Note: the PDK is modified. The flow below ran on ASAP7 with modified .lib files, in which the cells' delays, pin capacitances and power were randomly rescaled. The results are therefore not those of the original ASAP7. The other PDK files (.lef, .gds, wire RC) are unchanged.

File: src/rtl/alu_mc.sv
// Multi-cycle ALU with valid/ready handshakes: single-cycle logic/arith ops, optional shift-add MUL.
// Optional feature macro: ALU_MC_MUL_EN builds the MUL state, bit counter and product register.
module alu_mc #(
   parameter int WIDTH = 32
) (
   input  logic             clk,
   input  logic             rst,
   input  logic             in_valid,
   output logic             in_ready,
   input  logic [WIDTH-1:0] a,
   input  logic [WIDTH-1:0] b,
   input  logic [2:0]       op,
   output logic             out_valid,
   input  logic             out_ready,
   output logic [WIDTH-1:0] result,
   output logic             cout,
   output logic             zero,
   output logic             set,
   output logic             overflow,
   output logic             illegal
);

   // state | meaning
   // IDLE  | waiting for an operation, in_ready=1
   // MUL   | shift-add multiply, one bit of b per cycle (ALU_MC_MUL_EN only)
   // DONE  | result and flags presented, waiting for out_ready

   localparam logic [2:0] OP_AND = 3'b000;
   localparam logic [2:0] OP_OR  = 3'b001;
   localparam logic [2:0] OP_ADD = 3'b010;
   localparam logic [2:0] OP_MUL = 3'b011;
   localparam logic [2:0] OP_XOR = 3'b100;
   localparam logic [2:0] OP_NOR = 3'b101;
   localparam logic [2:0] OP_SUB = 3'b110;
   localparam logic [2:0] OP_SLT = 3'b111;

`ifdef ALU_MC_MUL_EN
   typedef enum logic [1:0] {IDLE = 2'd0, MUL = 2'd1, DONE = 2'd2} state_t;
`else
   typedef enum logic [1:0] {IDLE = 2'd0, DONE = 2'd2} state_t;
`endif

   state_t state, state_next;

   logic [WIDTH:0]   add_ext, sub_ext;
   logic             add_ovf, sub_ovf, slt;
   logic [WIDTH-1:0] alu_res;
   logic             alu_cout, alu_ovf, alu_ill;

   always_comb begin
      add_ext  = {1'b0, a} + {1'b0, b};
      sub_ext  = {1'b0, a} + {1'b0, ~b} + {{WIDTH{1'b0}}, 1'b1};
      add_ovf  = (a[WIDTH-1] == b[WIDTH-1]) && (add_ext[WIDTH-1] != a[WIDTH-1]);
      sub_ovf  = (a[WIDTH-1] != b[WIDTH-1]) && (sub_ext[WIDTH-1] != a[WIDTH-1]);
      slt      = sub_ext[WIDTH-1] ^ sub_ovf;
      alu_res  = '0;
      alu_cout = 1'b0;
      alu_ovf  = 1'b0;
      alu_ill  = 1'b0;
      case (op)
         OP_AND: alu_res = a & b;
         OP_OR:  alu_res = a | b;
         OP_XOR: alu_res = a ^ b;
         OP_NOR: alu_res = ~(a | b);
         OP_ADD: begin
            alu_res  = add_ext[WIDTH-1:0];
            alu_cout = add_ext[WIDTH];
            alu_ovf  = add_ovf;
         end
         OP_SUB: begin
            alu_res  = sub_ext[WIDTH-1:0];
            alu_cout = sub_ext[WIDTH];
            alu_ovf  = sub_ovf;
         end
         OP_SLT: alu_res = {{(WIDTH-1){1'b0}}, slt};
         default: begin
`ifndef ALU_MC_MUL_EN
            alu_ill = 1'b1;
`endif
         end
      endcase
   end

`ifdef ALU_MC_MUL_EN
   localparam int CW = $clog2(WIDTH);

   logic [WIDTH-1:0]   a_r, b_r;
   logic [CW-1:0]      cnt;
   logic [2*WIDTH-1:0] prod, prod_next;
   logic               cnt_last;

   always_comb begin
      cnt_last  = (cnt == CW'(WIDTH - 1));
      prod_next = prod;
      if (b_r[cnt])
         prod_next = prod + ({{WIDTH{1'b0}}, a_r} << cnt);
   end
`endif

   always_ff @(posedge clk or posedge rst) begin
      if (rst)
         state <= IDLE;
      else
         state <= state_next;
   end

   always_comb begin
      state_next = state;
      in_ready   = 1'b0;
      out_valid  = 1'b0;
      case (state)
         IDLE: begin
            in_ready = 1'b1;
            if (in_valid) begin
               state_next = DONE;
`ifdef ALU_MC_MUL_EN
               if (op == OP_MUL)
                  state_next = MUL;
`endif
            end
         end
`ifdef ALU_MC_MUL_EN
         MUL: begin
            if (cnt_last)
               state_next = DONE;
         end
`endif
         DONE: begin
            out_valid = 1'b1;
            if (out_ready)
               state_next = IDLE;
         end
         default: state_next = IDLE;
      endcase
   end

   // Outputs are registers written only on accept or MUL completion, so DONE holds them stable.
   always_ff @(posedge clk or posedge rst) begin
      if (rst) begin
         result   <= '0;
         cout     <= 1'b0;
         zero     <= 1'b0;
         set      <= 1'b0;
         overflow <= 1'b0;
         illegal  <= 1'b0;
`ifdef ALU_MC_MUL_EN
         a_r      <= '0;
         b_r      <= '0;
         cnt      <= '0;
         prod     <= '0;
`endif
      end else begin
         if (state == IDLE && in_valid) begin
            set <= slt;
`ifdef ALU_MC_MUL_EN
            if (op == OP_MUL) begin
               a_r  <= a;
               b_r  <= b;
               cnt  <= '0;
               prod <= '0;
            end else
`endif
            begin
               result   <= alu_res;
               cout     <= alu_cout;
               overflow <= alu_ovf;
               illegal  <= alu_ill;
               zero     <= (alu_res == '0);
            end
         end
`ifdef ALU_MC_MUL_EN
         if (state == MUL) begin
            prod <= prod_next;
            cnt  <= cnt + CW'(1);
            if (cnt_last) begin
               result   <= prod_next[WIDTH-1:0];
               zero     <= (prod_next[WIDTH-1:0] == '0);
               overflow <= |prod_next[2*WIDTH-1:WIDTH];
               cout     <= 1'b0;
               illegal  <= 1'b0;
            end
         end
`endif
      end
   end

endmodule

File: config.mk
export PLATFORM = asap7
export DESIGN_NAME = alu_mc
export DESIGN_NICKNAME = d
export VERILOG_FILES = /design/src/rtl/alu_mc.sv
export SDC_FILE = /design/constraint.sdc
export NUM_CORES = 1
export LEC_CHECK = 0
export BC_NLDM_LIB_FILES = /design/modified/asap7sc7p5t_AO_RVT_FF_nldm_211120.lib /design/modified/asap7sc7p5t_INVBUF_RVT_FF_nldm_220122.lib /design/modified/asap7sc7p5t_OA_RVT_FF_nldm_211120.lib /design/modified/asap7sc7p5t_SIMPLE_RVT_FF_nldm_211120.lib /design/modified/asap7sc7p5t_SEQ_RVT_FF_nldm_220123.lib
export BUFFER_PORTS_ARGS = -buffer_cell BUFx4_ASAP7_75t_R
export CORE_MARGIN = 0.5
export CORE_UTILIZATION = 61
export CORNER = BC
export DETAILED_ROUTE_END_ITERATION = 8
export PLACE_DENSITY_LB_ADDON = 0.08
export REMOVE_ABC_BUFFERS = 1
export SYNTH_ARGS = -nofsm -noshare
export SYNTH_HDL_FRONTEND = slang
export SYNTH_SLANG_ARGS = --single-unit
File: constraint.sdc
# times in ps, capacitances in fF
create_clock -name clk -period 760 [get_ports clk]
set_clock_uncertainty 20 [all_clocks]
set_input_delay 190 -clock clk [delete_from_list [all_inputs] [get_ports clk]]
set_output_delay 190 -clock clk [all_outputs]
set_load 5 [all_outputs]
File: asap7_excerpts/config.mk
# From asap7/config.mk (excerpt)
# The design's config.mk overrides what is set with ?=.
export DONT_USE_CELLS          = *x1p*_ASAP7* *xp*_ASAP7*
export DONT_USE_CELLS          += SDF* ICG*
export PLACE_DENSITY ?= 0.60
export MIN_ROUTING_LAYER       ?= M2
export MIN_CLK_ROUTING_LAYER   ?= M4
export MAX_ROUTING_LAYER       ?= M7
File: asap7_excerpts/tech.lef
# From asap7/lef/asap7_tech_1x_201209.lef (excerpt)
LAYER M2
  TYPE ROUTING ;
  DIRECTION HORIZONTAL ;
  WIDTH 0.018 ;
  PITCH 0.045 0.036 ;
END M2
LAYER M3
  TYPE ROUTING ;
  DIRECTION VERTICAL ;
  PITCH 0.036 ;
  WIDTH 0.018 ;
END M3
LAYER M4
  TYPE ROUTING ;
  DIRECTION HORIZONTAL ;
  PITCH 0.048 ;
  WIDTH 0.024 ;
END M4
LAYER M5
  TYPE ROUTING ;
  DIRECTION VERTICAL ;
  PITCH 0.048 ;
  WIDTH 0.024 ;
END M5
LAYER M6
  TYPE ROUTING ;
  DIRECTION HORIZONTAL ;
  PITCH 0.064 ;
  WIDTH 0.032 ;
END M6
LAYER M7
  TYPE ROUTING ;
  DIRECTION VERTICAL ;
  PITCH 0.064 ;
  WIDTH 0.032 ;
  TYPE ROUTING ;
  DIRECTION VERTICAL ;
END M7
# From asap7/lef/asap7sc7p5t_28_R_1x_220121a.lef (excerpt)
SITE asap7sc7p5t
  CLASS CORE ;
  SIZE 0.054 BY 0.270 ;
END asap7sc7p5t
File: asap7_excerpts/setRC.tcl
# From asap7/setRC.tcl (excerpt)
# Resistance in kohm and capacitance in fF, per um of wire. Final timing uses extracted values instead.
set_layer_rc -layer M2 -resistance 4.62311E-02 -capacitance 1.84542E-01
set_layer_rc -layer M3 -resistance 3.63251E-02 -capacitance 1.53955E-01
set_layer_rc -layer M4 -resistance 2.03083E-02 -capacitance 1.89434E-01
set_layer_rc -layer M5 -resistance 1.93005E-02 -capacitance 1.71593E-01
set_layer_rc -layer M6 -resistance 1.18619E-02 -capacitance 1.76146E-01
set_layer_rc -layer M7 -resistance 1.25311E-02 -capacitance 1.47030E-01
set_wire_rc -signal -resistance 3.23151E-02 -capacitance 1.73323E-01
set_wire_rc -clock -resistance 5.13971E-02 -capacitance 1.44549E-01
File: asap7_excerpts/modified/cells.lib
/* modified .lib: these are not the original PDK's values */
/* Excerpt of the modified library that the flow read. It holds, for a selection of cell families,
   the type with the most instances after synthesis of run 1. Some cells of the worst setup path
   after layout of run 1 are included. Some of that path's arcs have their delay table, with only
   the index points near the path's slews and loads. Of an arc's conditions, only those that set its
   delay on the path are kept. The other tables are samples, cut to their first index points. Units
   and nominal conditions, the same in each file, are given once. Other cells, attributes and tables
   are omitted. */
/* /design/modified/asap7sc7p5t_AO_RVT_FF_nldm_211120.lib (modified) */
library (asap7sc7p5t_AO_RVT_FF_nldm_211120) {
  delay_model : table_lookup;
  capacitive_load_unit (1,ff);
  leakage_power_unit : "1pW";
  time_unit : "1ps";
  voltage_unit : "1V";
  nom_voltage : 0.77;
  lu_table_template (delay_template_7x7_x1) {
    variable_1 : input_net_transition;
    variable_2 : total_output_net_capacitance;
  }
  cell (AO21x1_ASAP7_75t_R) {
    area : 0.08748;
    leakage_power () {
      value : 67.2524;
    }
    pin (Y) {
      direction : output;
      function : "(A1 * A2) + (B)";
      timing () {
        related_pin : "A1";
        timing_sense : positive_unate;
        timing_type : combinational;
        cell_fall (delay_template_7x7_x1) {
          index_1 ("10, 20, 40, 80");
          index_2 ("1.44, 2.88, 5.76");
          values ( \
            "17.9323, 21.7202, 28.649", \
            "20.8265, 24.6215, 31.5558", \
            "25.0844, 28.9883, 36.0342", \
            "31.261, 35.103, 42.2648" \
          );
        }
      }
    }
    pin (A1) {
      direction : input;
      capacitance : 0.458806;
    }
    pin (A2) {
      direction : input;
      capacitance : 0.469288;
    }
    pin (B) {
      direction : input;
      capacitance : 0.469503;
    }
  }
}
/* /design/modified/asap7sc7p5t_INVBUF_RVT_FF_nldm_220122.lib (modified) */
library (asap7sc7p5t_INVBUF_RVT_FF_nldm_211120) {
  lu_table_template (delay_template_7x7_x1) {
    variable_1 : input_net_transition;
    variable_2 : total_output_net_capacitance;
  }
  cell (BUFx2_ASAP7_75t_R) {
    area : 0.0729;
    leakage_power () {
      value : 108.723;
    }
    pin (Y) {
      direction : output;
      function : "A";
    }
    pin (A) {
      direction : input;
      capacitance : 0.513567;
    }
  }
  cell (BUFx4_ASAP7_75t_R) {
    area : 0.10206;
    pin (Y) {
      direction : output;
      function : "A";
      timing () {
        related_pin : "A";
        timing_sense : positive_unate;
        timing_type : combinational;
        cell_fall (delay_template_7x7_x1) {
          index_1 ("5, 10");
          index_2 ("2.88, 5.76, 11.52");
          values ( \
            "25.3894, 28.8266, 34.5333", \
            "27.4069, 30.9071, 36.6344" \
          );
        }
      }
    }
    pin (A) {
      direction : input;
      capacitance : 0.51795;
    }
  }
  cell (INVx1_ASAP7_75t_R) {
    area : 0.04374;
    leakage_power () {
      value : 44.358;
    }
    pin (Y) {
      direction : output;
      function : "!A";
      timing () {
        related_pin : "A";
        timing_sense : negative_unate;
        timing_type : combinational;
        cell_rise (delay_template_7x7_x1) {
          index_1 ("5, 10, 20");
          index_2 ("0.72, 1.44, 2.88");
          values ( \
            "5.50842, 7.60293, 11.7043", \
            "7.07598, 9.38648, 13.4694", \
            "9.29438, 12.3634, 17.1995" \
          );
        }
      }
    }
    pin (A) {
      direction : input;
      capacitance : 0.55381;
    }
  }
}
/* /design/modified/asap7sc7p5t_OA_RVT_FF_nldm_211120.lib (modified) */
library (asap7sc7p5t_OA_RVT_FF_nldm_211120) {
  lu_table_template (delay_template_7x7_x1) {
    variable_1 : input_net_transition;
    variable_2 : total_output_net_capacitance;
  }
  cell (OA211x2_ASAP7_75t_R) {
    area : 0.11664;
    pin (Y) {
      direction : output;
      function : "(A1 * B * C) + (A2 * B * C)";
      timing () {
        related_pin : "C";
        timing_sense : positive_unate;
        timing_type : combinational;
        when : "(A1 * A2 * B)";
        cell_fall (delay_template_7x7_x1) {
          index_1 ("10, 20, 40");
          index_2 ("1.44, 2.88, 5.76");
          values ( \
            "50.4603, 55.5954, 63.7393", \
            "56.2343, 61.3781, 69.4954", \
            "68.721, 73.8683, 81.9623" \
          );
        }
      }
    }
    pin (A1) {
      direction : input;
      capacitance : 0.465403;
    }
    pin (A2) {
      direction : input;
      capacitance : 0.49056;
    }
    pin (B) {
      direction : input;
      capacitance : 0.375835;
    }
    pin (C) {
      direction : input;
      capacitance : 0.384644;
    }
  }
  cell (OA21x2_ASAP7_75t_R) {
    area : 0.10206;
    leakage_power () {
      value : 163.382;
    }
    pin (Y) {
      direction : output;
      function : "(A1 * B) + (A2 * B)";
    }
    pin (A1) {
      direction : input;
      capacitance : 0.531787;
    }
    pin (A2) {
      direction : input;
      capacitance : 0.557701;
    }
    pin (B) {
      direction : input;
      capacitance : 0.547236;
    }
  }
}
/* /design/modified/asap7sc7p5t_SIMPLE_RVT_FF_nldm_211120.lib (modified) */
library (asap7sc7p5t_SIMPLE_RVT_FF_nldm_250407) {
  lu_table_template (delay_template_7x7) {
    variable_1 : input_net_transition;
    variable_2 : total_output_net_capacitance;
  }
  power_lut_template (power_template_7x7) {
    variable_1 : input_transition_time;
    variable_2 : total_output_net_capacitance;
  }
  cell (AND2x2_ASAP7_75t_R) {
    area : 0.08748;
    cell_leakage_power : 81.3367;
    leakage_power () {
      value : 81.3367;
    }
    pin (Y) {
      direction : output;
      function : "(A * B)";
      timing () {
        related_pin : "A";
        timing_sense : positive_unate;
        timing_type : combinational;
        cell_rise (delay_template_7x7) {
          index_1 ("5, 10, 20");
          index_2 ("1.44, 2.88");
          values ( \
            "15.5394, 18.2002", \
            "16.5766, 19.2349", \
            "18.4277, 21.1" \
          );
        }
      }
      internal_power () {
        related_pin : "B";
        rise_power (power_template_7x7) {
          index_1 ("5, 10, 20");
          index_2 ("1.44, 2.88, 5.76");
          values ( \
            "0.410007, 0.423698, 0.436876", \
            "0.403807, 0.415775, 0.430286", \
            "0.396005, 0.403407, 0.418951" \
          );
        }
      }
    }
    pin (A) {
      direction : input;
      capacitance : 0.576838;
    }
    pin (B) {
      direction : input;
      capacitance : 0.588551;
    }
  }
  cell (MAJx2_ASAP7_75t_R) {
    area : 0.13122;
    cell_leakage_power : 105.906;
    leakage_power () {
      value : 105.906;
    }
    pin (Y) {
      direction : output;
      function : "(A * B) + (A * C) + (B * C)";
      timing () {
        related_pin : "A";
        timing_sense : positive_unate;
        timing_type : combinational;
        cell_rise (delay_template_7x7) {
          index_1 ("5, 10");
          index_2 ("1.44, 2.88");
          values ( \
            "16.2434, 18.7565", \
            "17.6552, 20.1644" \
          );
        }
      }
    }
    pin (A) {
      direction : input;
      capacitance : 0.607282;
    }
    pin (B) {
      direction : input;
      capacitance : 1.15064;
    }
    pin (C) {
      direction : input;
      capacitance : 0.990895;
    }
  }
  cell (NAND2x1_ASAP7_75t_R) {
    area : 0.08748;
    cell_leakage_power : 73.0228;
    leakage_power () {
      value : 73.0228;
    }
    pin (Y) {
      direction : output;
      function : "(!A) + (!B)";
      timing () {
        related_pin : "B";
        timing_sense : negative_unate;
        timing_type : combinational;
        cell_rise (delay_template_7x7) {
          index_1 ("20, 40");
          index_2 ("0.72, 1.44, 2.88");
          values ( \
            "16.6767, 21.3144, 28.6596", \
            "22.1273, 28.2034, 37.8462" \
          );
        }
      }
    }
    pin (A) {
      direction : input;
      capacitance : 0.981872;
    }
    pin (B) {
      direction : input;
      capacitance : 0.9833;
    }
  }
  cell (NOR2x1_ASAP7_75t_R) {
    area : 0.08748;
    cell_leakage_power : 32.5698;
    leakage_power () {
      value : 32.5698;
    }
    pin (Y) {
      direction : output;
      function : "(!A * !B)";
      timing () {
        related_pin : "A";
        timing_sense : negative_unate;
        timing_type : combinational;
        cell_rise (delay_template_7x7) {
          index_1 ("5, 10, 20");
          index_2 ("0.72, 1.44");
          values ( \
            "11.8068, 15.094", \
            "13.9276, 17.3197", \
            "16.6598, 20.7042" \
          );
        }
      }
    }
    pin (A) {
      direction : input;
      capacitance : 0.871552;
    }
    pin (B) {
      direction : input;
      capacitance : 0.883352;
    }
  }
  cell (OR3x1_ASAP7_75t_R) {
    area : 0.08748;
    cell_leakage_power : 60.4296;
    leakage_power () {
      value : 60.4296;
    }
    pin (Y) {
      direction : output;
      function : "(A) + (B) + (C)";
      timing () {
        related_pin : "A";
        timing_sense : positive_unate;
        timing_type : combinational;
        cell_rise (delay_template_7x7) {
          index_1 ("5, 10");
          index_2 ("0.72, 1.44");
          values ( \
            "10.2851, 12.4281", \
            "11.734, 13.8797" \
          );
        }
      }
    }
    pin (A) {
      direction : input;
      capacitance : 0.588326;
    }
    pin (B) {
      direction : input;
      capacitance : 0.551868;
    }
    pin (C) {
      direction : input;
      capacitance : 0.581641;
    }
  }
  cell (TIEHIx1_ASAP7_75t_R) {
    area : 0.04374;
    cell_leakage_power : 0.657283;
    leakage_power () {
      value : 0.657283;
    }
    pin (H) {
      direction : output;
      function : "1";
    }
  }
  cell (XNOR2x2_ASAP7_75t_R) {
    area : 0.16038;
    cell_leakage_power : 120.405;
    leakage_power () {
      value : 120.405;
    }
    pin (Y) {
      direction : output;
      function : "(A * B) + (!A * !B)";
      internal_power () {
        related_pin : "B";
        rise_power (power_template_7x7) {
          index_1 ("5, 10, 20");
          index_2 ("1.44, 2.88, 5.76");
          values ( \
            "1.1147, 1.13229, 1.14722", \
            "1.10405, 1.12059, 1.13643", \
            "1.09759, 1.11446, 1.13045" \
          );
        }
      }
    }
    pin (A) {
      direction : input;
      capacitance : 0.930726;
    }
    pin (B) {
      direction : input;
      capacitance : 0.872332;
    }
  }
  cell (XOR2x2_ASAP7_75t_R) {
    area : 0.16038;
    pin (Y) {
      direction : output;
      function : "(A * !B) + (!A * B)";
      timing () {
        related_pin : "A";
        timing_sense : positive_unate;
        timing_type : combinational;
        when : "!B";
        cell_fall (delay_template_7x7) {
          index_1 ("10, 20, 40");
          index_2 ("1.44, 2.88");
          values ( \
            "20.0818, 22.6314", \
            "23.236, 25.7722", \
            "28.5723, 31.1867" \
          );
        }
      }
    }
    pin (A) {
      direction : input;
      capacitance : 0.85641;
    }
    pin (B) {
      direction : input;
      capacitance : 0.930296;
    }
  }
}
/* /design/modified/asap7sc7p5t_SEQ_RVT_FF_nldm_220123.lib (modified) */
library (asap7sc7p5t_SEQ_RVT_FF_nldm_220123) {
  lu_table_template (delay_template_7x7) {
    variable_1 : input_net_transition;
    variable_2 : total_output_net_capacitance;
  }
  power_lut_template (passive_power_template_7x1) {
    variable_1 : input_transition_time;
  }
  cell (DFFASRHQNx1_ASAP7_75t_R) {
    area : 0.37908;
    leakage_power () {
      value : 173.511;
    }
    pin (QN) {
      direction : output;
      function : "IQN";
      timing () {
        related_pin : "CLK";
        timing_sense : non_unate;
        timing_type : rising_edge;
        cell_rise (delay_template_7x7) {
          index_1 ("5, 10");
          index_2 ("0.72, 1.44, 2.88");
          values ( \
            "69.0851, 75.6897, 86.5911", \
            "71.9183, 78.5419, 89.4485" \
          );
        }
      }
    }
    pin (CLK) {
      direction : input;
      capacitance : 0.407553;
      internal_power () {
        when : "(!D * !RESETN * !SETN * !QN)";
        rise_power (passive_power_template_7x1) {
          index_1 ("5, 10, 20");
          values ( \
            "0.324465, 0.31977, 0.315223" \
          );
        }
      }
    }
    pin (D) {
      direction : input;
      capacitance : 0.504977;
    }
    pin (RESETN) {
      direction : input;
      capacitance : 0.650356;
    }
    pin (SETN) {
      direction : input;
      capacitance : 0.943213;
    }
    ff (IQN,IQNN) {
      clear : "!SETN";
      clocked_on : "CLK";
      next_state : "!D";
      preset : "!RESETN";
    }
  }
}
The following results are with the modified .lib, not the original.
* Cells and area after synthesis of run 1, for the excerpt's cell types *
cells by type
  library cell                   count  area (µm²)
  AND2x2                         117    10.235
  AO21x1                         106    9.273
  INVx1                          94     4.112
  XNOR2x2                        81     12.991
  BUFx2                          81     5.905
  NAND2x1                        71     6.211
  OA21x2                         64     6.532
  MAJx2                          62     8.136
  OA211x2                        50     5.832
  OR3x1                          46     4.024
  DFFASRHQNx1                    38     14.405
  NOR2x1                         29     2.537
  XOR2x2                         28     4.491
  TIEHIx1                        1      0.044
  types not in the excerpt (29)  281    36.727
  all cells                      1149   131.453

* Cell delays on the worst setup path of the routed design of run 1 *
Extracted parasitics: loads include the wires, and delays are computed at the effective capacitance, not at the whole load.

launch
  path type = input to register
  input arrival = 190.0 ps

arc by arc
  library cell  arc      edges         wire delay to the input (ps)  input slew (ps)  fanout  load capacitance (fF)  arc delay (ps)  output arrival (ps)
  BUFx4         A to Y   fall to fall  0.0                           0.1              11      10.42                  30.8            220.8
  XNOR2x1       B to Y   fall to fall  1.1                           26.9             4       3.36                   24.5            246.4
  OA211x2       C to Y   fall to fall  0.3                           22.3             1       0.65                   54.8            301.5
  OA31x2        B1 to Y  fall to fall  0.1                           16.1             2       2.12                   42.3            343.8
  OA221x2       B1 to Y  fall to fall  0.2                           20.5             3       3.33                   51.5            395.5
  OA211x2       A2 to Y  fall to fall  0.8                           26.9             3       2.42                   53.5            449.9
  AO21x1        A1 to Y  fall to fall  0.2                           24.2             3       2.15                   23.5            473.6
  AO21x1        A1 to Y  fall to fall  0.2                           14.6             4       3.08                   23.4            497.2
  XOR2x2        A to Y   fall to fall  0.3                           19.0             1       0.55                   21.3            518.8
  OA211x2       A2 to Y  fall to fall  0.0                           6.3              2       1.93                   41.4            560.2
  NAND2x1       B to Y   fall to rise  0.2                           22.7             1       0.75                   17.6            578.0
  OA21x2        B to Y   rise to rise  0.1                           53.2             1       0.60                   37.8            615.9

at the end point
  arrival time = 615.9 ps
  required time = 771.1 ps
  slack = 155.2 ps

The following results are with the modified .lib, not the original.
==> reports/qor.tcl, run 1 <==
set qor(htree_levels) 2
set qor(num_vias) 11200
set qor(power.combinational.fraction_pct) 70.9
set qor(switching_share_pct) 41.9
set qor(wl_um) 3250
set qor(dominantRegCellSynth) {DFFASRHQNx1_ASAP7_75t_R}
set qor(cellLeakagePower_nw) 88.8
set qor(power.share.clock_pct) 9.6
set qor(i_o_pin_cnt) 110
set qor(postSynthRegisterBits) 38
set qor(cts_inserted_buffers) 5
set qor(synthDistinctLibCells) 43
set qor(irDropWorstVdd_v) 0.00186
set qor(place_hpwl_um) 2600
set qor(maxSlewHeadroom_pct) 34.4
set qor(dr_wl_m3_um) 1580
set qor(cts_clk_pin_slew_worst_paths_ps) 20
set qor(worst_setup_path_start_kind) {input pin}
set qor(cp.required_ps) 771
set qor(cell_count_after_synthesis) 1149
set qor(finalCritPeriodShare_pct) 79.6
set qor(die-width_um) 15.7
set qor(floorplan_die_height_um) 15.7
set qor(synth_area_per_cell_um2) 0.114
set qor(fp.coreArea_um2) 213
set qor(residual_drc_count) 0
set qor(place.detailed.instances) 1325
set qor(hold_viol) 0
set qor(net-switching-power_mw) 0.221
set qor(grt_start_max_net_pins) 54
set qor(internal-power_mw) 0.307
set qor(post_cts_resize_count) 0
set qor(antenna-diode-count) 0
set qor(max_slew.worst_pin.slew_ps) 210
set qor(setup.worst_path.end_class) {register}
set qor(row_count) 54
set qor(fp.dieArea_um2) 246
set qor(clock-sinks) 38
set qor(detail_route.vias_per_cell) 8.38
set qor(maxSlewViolCount) 0
set qor(m4_wirelength_um) 398
set qor(drt-m2-wl_um) 1230
set qor(post-route-cell-area_um2) 143
set qor(post-route-min-period_ps) 605
set qor(fin_total_pwr_mw) 0.528
set qor(achievable-frequency_mhz) 1650
set qor(run_status) {finished clean}
set qor(cts_root_buf) {BUFx4_ASAP7_75t_R}
set qor(synthToLayoutAreaGrowth_pct) 8.45
set qor(worst-endpoint-arrival_ps) 616
set qor(final_antenna_net_count) 0
set qor(warning_count_from_the_yosys_run) 1
set qor(drt-initial-drc-count) 316
set qor(power_per_cell_area_nw_per_um2) 3700
set qor(seq_power_share_pct) 19.5
set qor(clock_tree_from_tritoncts) {built}
set qor(synth_async_reset_ratio_pct) 100
set qor(grt.total_usage_pct) 15.6
set qor(cap_violations) 0
set qor(critical_path_peak_fanout) 11
set qor(grt_first_pass_wirelength_um) 4920
set qor(number_of_global_route_vias_before_repair) 9457
set qor(post-cts-setup-buffer-count) 0
set qor(placement.io_buffers) 109
set qor(hold_path_class) {reg2reg}
set qor(placed_area_um2) 142
set qor(criticalPathCategory) {in2reg}
set qor(stdcell_count) 1333
set qor(overflow) 0
set qor(nets) 1297
set qor(final_core_utilization_pct) 66.8
set qor(initial_utilization_pct) 61.6
set qor(setup_viol) 0
set qor(clock_latency_ps) 55
set qor(gp_congestion) 0.622
set qor(cts_hold_buf) 0
set qor(routedWlPerCell_um) 2.44
set qor(setup_total_negative_slack_ps) 0
set qor(cts_max_path_buffers) 2
set qor(detail_route.first_pass.iterations) 4
set qor(rsz_0062_raised_after_global_routing) {no}
set qor(synthesis.area_um2) 131
set qor(synth_sequential_area_ratio_pct) 11.0
set qor(final_layout_size_suffix_gt1_share_pct) 47.7
[kinds of logic after synthesis]
group / Yosys count / share of synthesized area [%]
AOI/OAI and AO/OA: 383 / 35.3
other: 1 / 0.0333
buffers and inverters: 180 / 8.06
and+or+nand+nor: 372 / 25.6
DFF: 38 / 11.0
xor gates and xnor gates: 111 / 13.6
adders and majority gates: 64 / 6.50
[synth_stat cells (29+ instances only)]
cell,number,share of area [%]
NOR2x1_ASAP7_75t_R,29,1.9
OA211x2_ASAP7_75t_R,50,4.4
OA21x2_ASAP7_75t_R,64,5.0
MAJx2_ASAP7_75t_R,62,6.2
XNOR2x2_ASAP7_75t_R,81,9.9
BUFx2_ASAP7_75t_R,81,4.5
DFFASRHQNx1_ASAP7_75t_R,38,11
NAND2x1_ASAP7_75t_R,71,4.7
AOI21x1_ASAP7_75t_R,37,3.3
INVx1_ASAP7_75t_R,94,3.1
AND3x1_ASAP7_75t_R,41,2.7
AND2x2_ASAP7_75t_R,117,7.8
AO21x1_ASAP7_75t_R,106,7.1
OR3x1_ASAP7_75t_R,46,3.1
[state kept, by name, indices dropped and copies added (netlist names)]
register and cells:
set 1, zero 1, state 1, result 32, cout 1, overflow 1, illegal 1
[per-stage QoR]
stage / hold slack, ps / setup slack (ps)
final: 44.7 / 155
after global routing: 47.4 / 153
after CTS: 44.9 / 161
after detailed placement: 44.5 / 102
after global placement: 43.9 / 107
after floorplan: 41.6 / 159
[area by class of cell]
class                      instances  area (um^2)
multi-input combinational        930          106
tie                               38         1.66
fill                            1264         70.8
clock inverter                     1       0.0875
tap                              108         3.15
clock buffer                       7        0.919
timing repair buffer             117         11.8
inverter                          94         4.11
sequential                        38         14.4
[critical path, cell delays in order]
cell and delay, ps:
BUFx4_ASAP7_75t_R 31, XNOR2x1_ASAP7_75t_R 24, OA211x2_ASAP7_75t_R 55, OA31x2_ASAP7_75t_R 42, OA221x2_ASAP7_75t_R 51, OA211x2_ASAP7_75t_R 53, AO21x1_ASAP7_75t_R 24, AO21x1_ASAP7_75t_R 23
XOR2x2_ASAP7_75t_R 21, OA211x2_ASAP7_75t_R 41, NAND2x1_ASAP7_75t_R 18, OA21x2_ASAP7_75t_R 38
[power by group through the flow]
| stage | Combinational (mW) | Sequential (mW) | Clock [mW] |
|---|---|---|---|
| 2_1_floorplan | 0.274 | 0.104 | 0 |
| 5_1_grt | 0.387 | 0.104 | 0.0532 |
| 3_5_place_dp | 0.371 | 0.105 | 0 |
| 6_report | 0.374 | 0.103 | 0.0507 |
| 4_1_cts | 0.372 | 0.103 | 0.0510 |
| 3_3_place_gp | 0.369 | 0.105 | 0 |
[path summary, 6_finish.rpt]
check                                       start                     end  slack, ps  cells past startpoint
max                                          a[3]  result[31]$_DFFE_PP0P_        155                     12
min in group asynchronous                     rst        cout$_DFFE_PP0P_        145                      2
min                        result[19]$_DFFE_PP0P_  result[19]$_DFFE_PP0P_         45                      1
max reg2reg                  state[1]$_DFFE_PP0P_        zero$_DFFE_PP0P_        340                      7
min reg2reg                result[19]$_DFFE_PP0P_  result[19]$_DFFE_PP0P_         45                      1
max in group asynchronous                     rst  result[21]$_DFFE_PP0P_        535                      2
[routing by layer]
| metal | track usage [%] | vias to the layer above | share of wire (%) |
|---|---|---|---|
| M7 | 0 | - | 0 |
| M6 | 0 | 0 | 0 |
| M2 | 39.7 | 6089 | 38 |
| M1 | - | 4200 | - |
| M5 | 1.46 | 0 | 1.3 |
| M3 | 31.4 | 813 | 49 |
| M4 | 2.83 | 69 | 12 |
[placed cells by master, fill, tap and decap left out, types with 20 or more instances in the layout]
cell,instances
AND2x2_ASAP7_75t_R,117
BUFx4_ASAP7_75t_R,114
AO21x1_ASAP7_75t_R,106
INVx1_ASAP7_75t_R,94
XNOR2x2_ASAP7_75t_R,81
NAND2x1_ASAP7_75t_R,71
OA21x2_ASAP7_75t_R,64
MAJx2_ASAP7_75t_R,62
OA211x2_ASAP7_75t_R,50
OR3x1_ASAP7_75t_R,46
AND3x1_ASAP7_75t_R,41
DFFASRHQNx1_ASAP7_75t_R,38
TIEHIx1_ASAP7_75t_R,38
AOI21x1_ASAP7_75t_R,37
NOR2x1_ASAP7_75t_R,29
XOR2x2_ASAP7_75t_R,28
OR2x2_ASAP7_75t_R,23
AND4x1_ASAP7_75t_R,23
OAI21x1_ASAP7_75t_R,22
AO221x1_ASAP7_75t_R,20
Note: power is estimated with default switching activity, not from simulation.
==> run 2: changes to the inputs <==
- clock period: 760 -> 570 ps (I/O delays scaled with it)
The following results are with the modified .lib, not the original.
==> run 2 against run 1 <==
  * First-iteration DRC count grew 32%
  * Sequential share of layout area shrank 0.34 points
  * Register-to-register slack lost 130 ps
==> reports/qor.tcl, run 2 (synthesis gave the netlist of run 1 again) <==
set qor(hold_viol) 0 ;# unchanged
set qor(cts_root_buf) {BUFx4_ASAP7_75t_R} ;# unchanged
set qor(cp.required_ps) 584 ;# was 771 ps
set qor(final_layout_size_suffix_gt1_share_pct) 49.9 ;# was 47.7%
set qor(placement.io_buffers) 109 ;# unchanged
set qor(fillerInstances) 1265 ;# was 1,264
set qor(fp.coreArea_um2) 213 ;# unchanged
set qor(finalCritPeriodShare_pct) 91.9
set qor(clock-sinks) 38 ;# unchanged
set qor(irDropWorstVdd_v) 0.00216 ;# was 0.00186 V
set qor(placed_area_um2) 146 ;# was 142 um^2
set qor(gp_congestion) 0.623 ;# was 0.622
set qor(rsz_0062_raised_after_global_routing) {no} ;# unchanged
set qor(final_antenna_net_count) 0 ;# unchanged
set qor(place_hpwl_um) 2750 ;# was 2600 um
set qor(register_area_um2) 14.4 ;# unchanged
set qor(final_cell_mix) {117 x AND2x2_ASAP7_75t_R, 114 x BUFx4_ASAP7_75t_R, 106 x AO21x1_ASAP7_75t_R} ;# unchanged
set qor(detail_route.vias_per_cell) 8.28 ;# was 8.38
set qor(die-width_um) 15.7 ;# unchanged
set qor(worstRegToRegCells) 7 ;# unchanged
set qor(timing.hold.worst_endpoint) {result[30]$_DFFE_PP0P_} ;# was result[19]$_DFFE_PP0P_
set qor(nets) 1351 ;# was 1,297
set qor(detail_route.first_pass.iterations) 4 ;# unchanged
set qor(fin_total_pwr_mw) 0.722 ;# was 0.528 mW
set qor(row_count) 54 ;# unchanged
set qor(number_of_flip_flops_in_the_largest_register) 32 ;# unchanged
set qor(cts_max_path_buffers) 2 ;# unchanged
set qor(number_of_global_route_vias_before_repair) 9589 ;# was 9,457
set qor(maxSlewHeadroom_pct) 35.3 ;# was 34.4%
set qor(fp.dieArea_um2) 246 ;# unchanged
set qor(cts_clk_pin_slew_worst_paths_ps) 20 ;# about the same
set qor(grt_first_pass_wirelength_um) 5020 ;# was 4920 um
set qor(stdcell_count) 1387 ;# was 1,333
set qor(grt_start_max_net_pins) 39 ;# was 54
set qor(i_o_pin_cnt) 110 ;# unchanged
set qor(cellLeakagePower_nw) 93.9 ;# was 88.8 nW
set qor(worst_setup_path_start_kind) {input pin} ;# unchanged
set qor(criticalPathCategory) {in2reg} ;# unchanged
set qor(synthToLayoutAreaGrowth_pct) 12.2 ;# was 8.45%
set qor(routedWlPerCell_um) 2.41 ;# was 2.44 um
set qor(worst_hold_path.num_cells) 1 ;# unchanged
set qor(maxSlewViolCount) 0 ;# unchanged
set qor(regToRegEndpoint) {zero$_DFFE_PP0P_} ;# unchanged
set qor(setup_viol) 0 ;# unchanged
set qor(final_core_utilization_pct) 69.1 ;# was 66.8%
set qor(max_slew.worst_pin.slew_ps) 207 ;# was 210 ps
set qor(residual_drc_count) 0 ;# unchanged
set qor(wl_um) 3340 ;# was 3250 um
set qor(cts_inserted_buffers) 5 ;# unchanged
set qor(num_vias) 11500 ;# was 11,200
set qor(run_status) {finished clean} ;# unchanged
set qor(overflow) 0 ;# unchanged
set qor(post-cts-setup-buffer-count) 0 ;# unchanged
set qor(clock_tree_from_tritoncts) {built} ;# unchanged
set qor(power_per_cell_area_nw_per_um2) 4890 ;# was 3700 nW/um^2
set qor(cap_violations) 0 ;# unchanged
set qor(drt-initial-drc-count) 418 ;# was 316
set qor(setup_slack_ps) 46.2 ;# was 155 ps
set qor(place.detailed.instances) 1379 ;# was 1,325
set qor(initial_utilization_pct) 61.6 ;# unchanged
set qor(setup_total_negative_slack_ps) 0 ;# unchanged
set qor(critical_path_peak_fanout) 3 ;# was 11
set qor(antenna-diode-count) 0 ;# unchanged
set qor(post-route-cell-area_um2) 148 ;# was 143 um^2
set qor(hold_path_class) {reg2reg} ;# unchanged
set qor(achievable-frequency_mhz) 1910
set qor(post_cts_resize_count) 0 ;# unchanged
set qor(timing.reg2reg.setup_slack_ps) 208 ;# was 340 ps
set qor(clock_latency_ps) 55 ;# about the same
set qor(r2r_start) {state[1]$_DFFE_PP0P_} ;# unchanged
set qor(multi_input_comb_area_um2) 106 ;# unchanged
set qor(htree_levels) 2 ;# unchanged
set qor(grt.total_usage_pct) 16.0 ;# was 15.6%
set qor(hold_path.startpoint) {result[30]$_DFFE_PP0P_} ;# was result[19]$_DFFE_PP0P_
set qor(worst-endpoint-arrival_ps) 538 ;# was 616 ps
set qor(cts_hold_buf) 0 ;# unchanged
set qor(register_name_with_the_most_flops) {result} ;# unchanged
set qor(pre_cts_ws_ps) -13.0 ;# was 102 ps
set qor(floorplan_die_height_um) 15.7 ;# unchanged
set qor(setup.worst_path.end_class) {register} ;# unchanged
set qor(post-route-min-period_ps) 524
set qor(layout.cells.most_common) {AND2x2_ASAP7_75t_R} ;# unchanged
set qor(finalHoldWorstSlack_ps) 43.9 ;# was 44.7 ps
run 2: worst max-delay path by stage:
stage | endpoint | cells past startpoint | from | slack (ps)
detailed placement | zero$_DFFE_PP0P_ | 12 | a[3] | -13
global route | zero$_DFFE_PP0P_ | 12 | a[3] | 40
finish | zero$_DFFE_PP0P_ | 12 | a[3] | 46
global placement | zero$_DFFE_PP0P_ | 12 | b[3] | -9
floorplan | zero$_DFFE_PP0P_ | 11 | a[3] | 16
CTS | zero$_DFFE_PP0P_ | 12 | a[3] | 47
run 2: critical path, cell delays in order:
cell                 delay [ps]
BUFx4_ASAP7_75t_R            23
XNOR2x1_ASAP7_75t_R          16
OA211x2_ASAP7_75t_R          48
OA31x2_ASAP7_75t_R           42
OA221x2_ASAP7_75t_R          51
OA211x2_ASAP7_75t_R          53
NOR3x1_ASAP7_75t_R           22
OA31x2_ASAP7_75t_R           45
AND4x1_ASAP7_75t_R           24
AND5x1_ASAP7_75t_R           32
AND4x1_ASAP7_75t_R           23
AO32x1_ASAP7_75t_R           17
run 2: per-layer routing:
| metal | global-route usage (%) | share of wire [%] | routed length (um) |
|---|---|---|---|
| M2 | 41.2 | 36 | 1220 |
| M3 | 31.5 | 48 | 1590 |
| M6 | 0 | 0.030 | 1 |
| M7 | 0 | 0 | 0 |
| M4 | 3.13 | 15 | 492 |
| M5 | 1.51 | 1.1 | 38 |
run 2: final cells by class:
type / count / share of cell area, %
clock buffer: 7 / 0.662
clock inverter: 1 / 0.0494
sequential: 38 / 9.77
tap: 108 / 2.14
inverter: 94 / 2.79
timing repair buffer: 171 / 11.3
tie: 38 / 1.13
multi-input combinational: 930 / 72.1
run 2: power by group:
group | switching (mW) | internal (mW) | total [mW]
Clock | 0.0304 | 0.0405 | 0.0709
Combinational | 0.258 | 0.255 | 0.513
Sequential | 0.0109 | 0.127 | 0.138
Total | 0.299 | 0.423 | 0.722
==> run 3: changes to the inputs <==
- CORE_MARGIN: 0.5 -> 1
- CTS_CLUSTER_SIZE: unset -> 40
The following results are with the modified .lib, not the original.
==> run 3 against run 2 <==
  * Via count increased by 0.39%
  * Non-clock buffer count fell by 2
  * Clock-buffer cell count did not move
  * First-iteration DRC count is 36% lower
  * Power fell by 0.26%
  * Critical endpoint unchanged
  * Critical path depth is the same
  * Highest routed layer is now M5
  * Largest power group unchanged
  * Register-to-register slack hardly changed
  * Largest cell class unchanged
  * Flip-flop and latch count unchanged
  * Fmax is 0.25% higher
==> reports/qor.tcl, run 3 (synthesis gave the netlist of run 1 again) <==
set qor(slowest_cell_on_the_critical_path) {OA211x2_ASAP7_75t_R} ;# unchanged
set qor(grt_first_pass_wirelength_um) 5180 ;# was 5020 um
set qor(global_route.peak_usage_layer) {M2} ;# unchanged
set qor(grt_start_max_net_pins) 39 ;# unchanged
set qor(detail_route.first_pass.iterations) 5 ;# was 4
set qor(floorplan_die_height_um) 16.7 ;# was 15.7 um
set qor(antenna-diode-count) 0 ;# unchanged
set qor(m3_usage_pct) 28.9 ;# was 31.5%
set qor(placed_area_um2) 146 ;# about the same
set qor(placement.io_buffers) 109 ;# unchanged
set qor(cp.required_ps) 583 ;# was 584 ps
set qor(i_o_pin_cnt) 110 ;# unchanged
set qor(grt.total_usage_pct) 14.3 ;# was 16.0%
set qor(maxSlewViolCount) 0 ;# unchanged
set qor(hold_path_class) {reg2reg} ;# unchanged
set qor(fp.coreArea_um2) 213 ;# unchanged
set qor(cp_cell_sequence) {BUFx4, XNOR2x1, OA211x2, OA31x2, OA221x2, OA211x2, NOR3x1, OA31x2, AND4x1, AND5x1, AND4x1, AO32x1} ;# unchanged
set qor(gp_congestion) 0.621 ;# was 0.623
set qor(final_antenna_net_count) 0 ;# unchanged
set qor(final_core_utilization_pct) 69.0 ;# was 69.1%
set qor(cts_clk_pin_slew_worst_paths_ps) 20 ;# about the same
set qor(irDropWorstVdd_v) 0.00235 ;# was 0.00216 V
set qor(setup.worst_path.end_class) {register} ;# unchanged
set qor(net-switching-power_mw) 0.298 ;# was 0.299 mW
set qor(clock_tree_from_tritoncts) {built} ;# unchanged
set qor(post-route-min-period_ps) 523 ;# was 524 ps
set qor(post-route-cell-area_um2) 147 ;# was 148 um^2
set qor(cts_hold_buf) 0 ;# unchanged
set qor(setup_viol) 0 ;# unchanged
set qor(clock-sinks) 38 ;# unchanged
set qor(critical_path.top_delay_family) {compound AO/OA/AOI/OAI gates} ;# unchanged
set qor(grt.m4_usage_pct) 2.90 ;# was 3.13%
set qor(number_of_global_route_vias_before_repair) 9854 ;# was 9,589
set qor(worst-endpoint-arrival_ps) 536 ;# was 538 ps
set qor(place_hpwl_um) 2840 ;# was 2750 um
set qor(layout.cells.most_common) {AND2x2_ASAP7_75t_R} ;# unchanged
set qor(residual_drc_count) 0 ;# unchanged
set qor(routedWlPerCell_um) 2.48 ;# was 2.41 um
set qor(num_vias) 11500 ;# about the same
set qor(switching_share_pct) 41.4 ;# about the same
set qor(power.share.clock_pct) 9.4 ;# was 9.8%
set qor(cap_violations) 0 ;# unchanged
set qor(row_count) 54 ;# unchanged
set qor(nets) 1349 ;# was 1,351
set qor(run_status) {finished clean} ;# unchanged
set qor(critical_path.n_buffers_inverters) 1 ;# unchanged
set qor(final_layout_size_suffix_gt1_share_pct) 49.8 ;# was 49.9%
set qor(finalCritPeriodShare_pct) 91.7 ;# was 91.9%
set qor(fp.dieArea_um2) 278 ;# was 246 um^2
set qor(criticalPathCategory) {in2reg} ;# unchanged
set qor(worst_setup_path_start_kind) {input pin} ;# unchanged
set qor(wl_um) 3430 ;# was 3340 um
set qor(setup_total_negative_slack_ps) 0 ;# unchanged
set qor(die-width_um) 16.7 ;# was 15.7 um
set qor(achievable-frequency_mhz) 1910 ;# about the same
set qor(number_of_flip_flops_in_the_largest_register) 32 ;# unchanged
set qor(cts_max_path_buffers) 2 ;# unchanged
set qor(fin_total_pwr_mw) 0.720 ;# was 0.722 mW
set qor(htree_levels) 2 ;# unchanged
set qor(power.combinational.fraction_pct) 71.4 ;# was 71.1%
set qor(rsz_0062_raised_after_global_routing) {no} ;# unchanged
set qor(cts_root_buf) {BUFx4_ASAP7_75t_R} ;# unchanged
set qor(grt_util_m2_pct) 35.8 ;# was 41.2%
set qor(critical_path.max_stage_delay_ps) 53 ;# about the same
set qor(seq_power_share_pct) 19.2 ;# was 19.1%
set qor(max_slew.worst_pin.slew_ps) 213 ;# was 207 ps
set qor(cellLeakagePower_nw) 93.6 ;# was 93.9 nW
set qor(maxSlewHeadroom_pct) 33.5 ;# was 35.3%
set qor(post-cts-setup-buffer-count) 0 ;# unchanged
set qor(cts_inserted_buffers) 5 ;# unchanged
set qor(detail_route.vias_per_cell) 8.33 ;# was 8.28
set qor(synthToLayoutAreaGrowth_pct) 12.0 ;# was 12.2%
set qor(hold_viol) 0 ;# unchanged
set qor(clock_latency_ps) 55 ;# about the same
set qor(power_per_cell_area_nw_per_um2) 4890 ;# about the same
set qor(internal-power_mw) 0.421 ;# was 0.423 mW
set qor(post_cts_resize_count) 0 ;# unchanged
set qor(overflow) 0 ;# unchanged
set qor(final_cell_mix) {117 x AND2x2_ASAP7_75t_R, 114 x BUFx4_ASAP7_75t_R, 106 x AO21x1_ASAP7_75t_R} ;# unchanged
set qor(drt-initial-drc-count) 268 ;# was 418
set qor(initial_utilization_pct) 61.6 ;# unchanged
set qor(register_name_with_the_most_flops) {result} ;# unchanged
set qor(critical_path_peak_fanout) 3 ;# unchanged
run 3: worst reg2reg max path, stage by stage, from the launching register on:
cell and delay [ps]:
DFFASRHQNx1_ASAP7_75t_R 94, AND2x2_ASAP7_75t_R 40, OA211x2_ASAP7_75t_R 51, AND5x1_ASAP7_75t_R 32
AND5x1_ASAP7_75t_R 32, AND5x1_ASAP7_75t_R 32, AND4x1_ASAP7_75t_R 22, AO32x1_ASAP7_75t_R 17
run 3: final timing paths:
check	startpoint	to	slack, ps	cells after the start
setup / recovery	a[3]	zero$_DFFE_PP0P_	47	12
hold / removal	set$_DFFE_PP0P_	set$_DFFE_PP0P_	45	1
setup reg to reg	state[1]$_DFFE_PP0P_	zero$_DFFE_PP0P_	207	7
hold reg to reg	set$_DFFE_PP0P_	set$_DFFE_PP0P_	45	1
max in group asynchronous	rst	result[25]$_DFFE_PP0P_	389	2
min in group asynchronous	rst	result[1]$_DFFE_PP0P_	99	2
run 3: layout make-up:
class | count | area, um^2
flip-flops and latches | 38 | 14.4
tie cells | 38 | 1.66
fillers | 1230 | 66.2
well taps | 108 | 3.15
repair buffers | 169 | 16.5
inverters | 94 | 4.11
clock buffers | 7 | 0.977
multi-input cells | 930 | 106
run 3: metal layers:
metal,vias up,routed length [um]
M7,-,0
M6,0,0
M5,0,55
M1,4303,-
M4,78,453
M2,6266,1260
M3,877,1660
run 3: power groups by stage:
stage	logic (mW)	clock network (mW)	registers, mW
6_report	0.514	0.0680	0.138
5_1_grt	0.531	0.0705	0.139
4_1_cts	0.511	0.0677	0.138
3_5_place_dp	0.510	0	0.141
3_3_place_gp	0.507	0	0.140
2_1_floorplan	0.366	0	0.139
run 3: per-stage QoR:
| step | worst slack, ps | hold WS (ps) | std cells |
|---|---|---|---|
| floorplan | 16.2 | 41.6 | 1100 |
| global placement | -10.0 | 44.2 | 1377 |
| detailed placement | -12.4 | 45.3 | 1377 |
| CTS | 47.0 | 45.8 | 1384 |
| global route | 40.5 | 48.1 | 1384 |
| finish | 47.5 | 45.5 | 1384 |
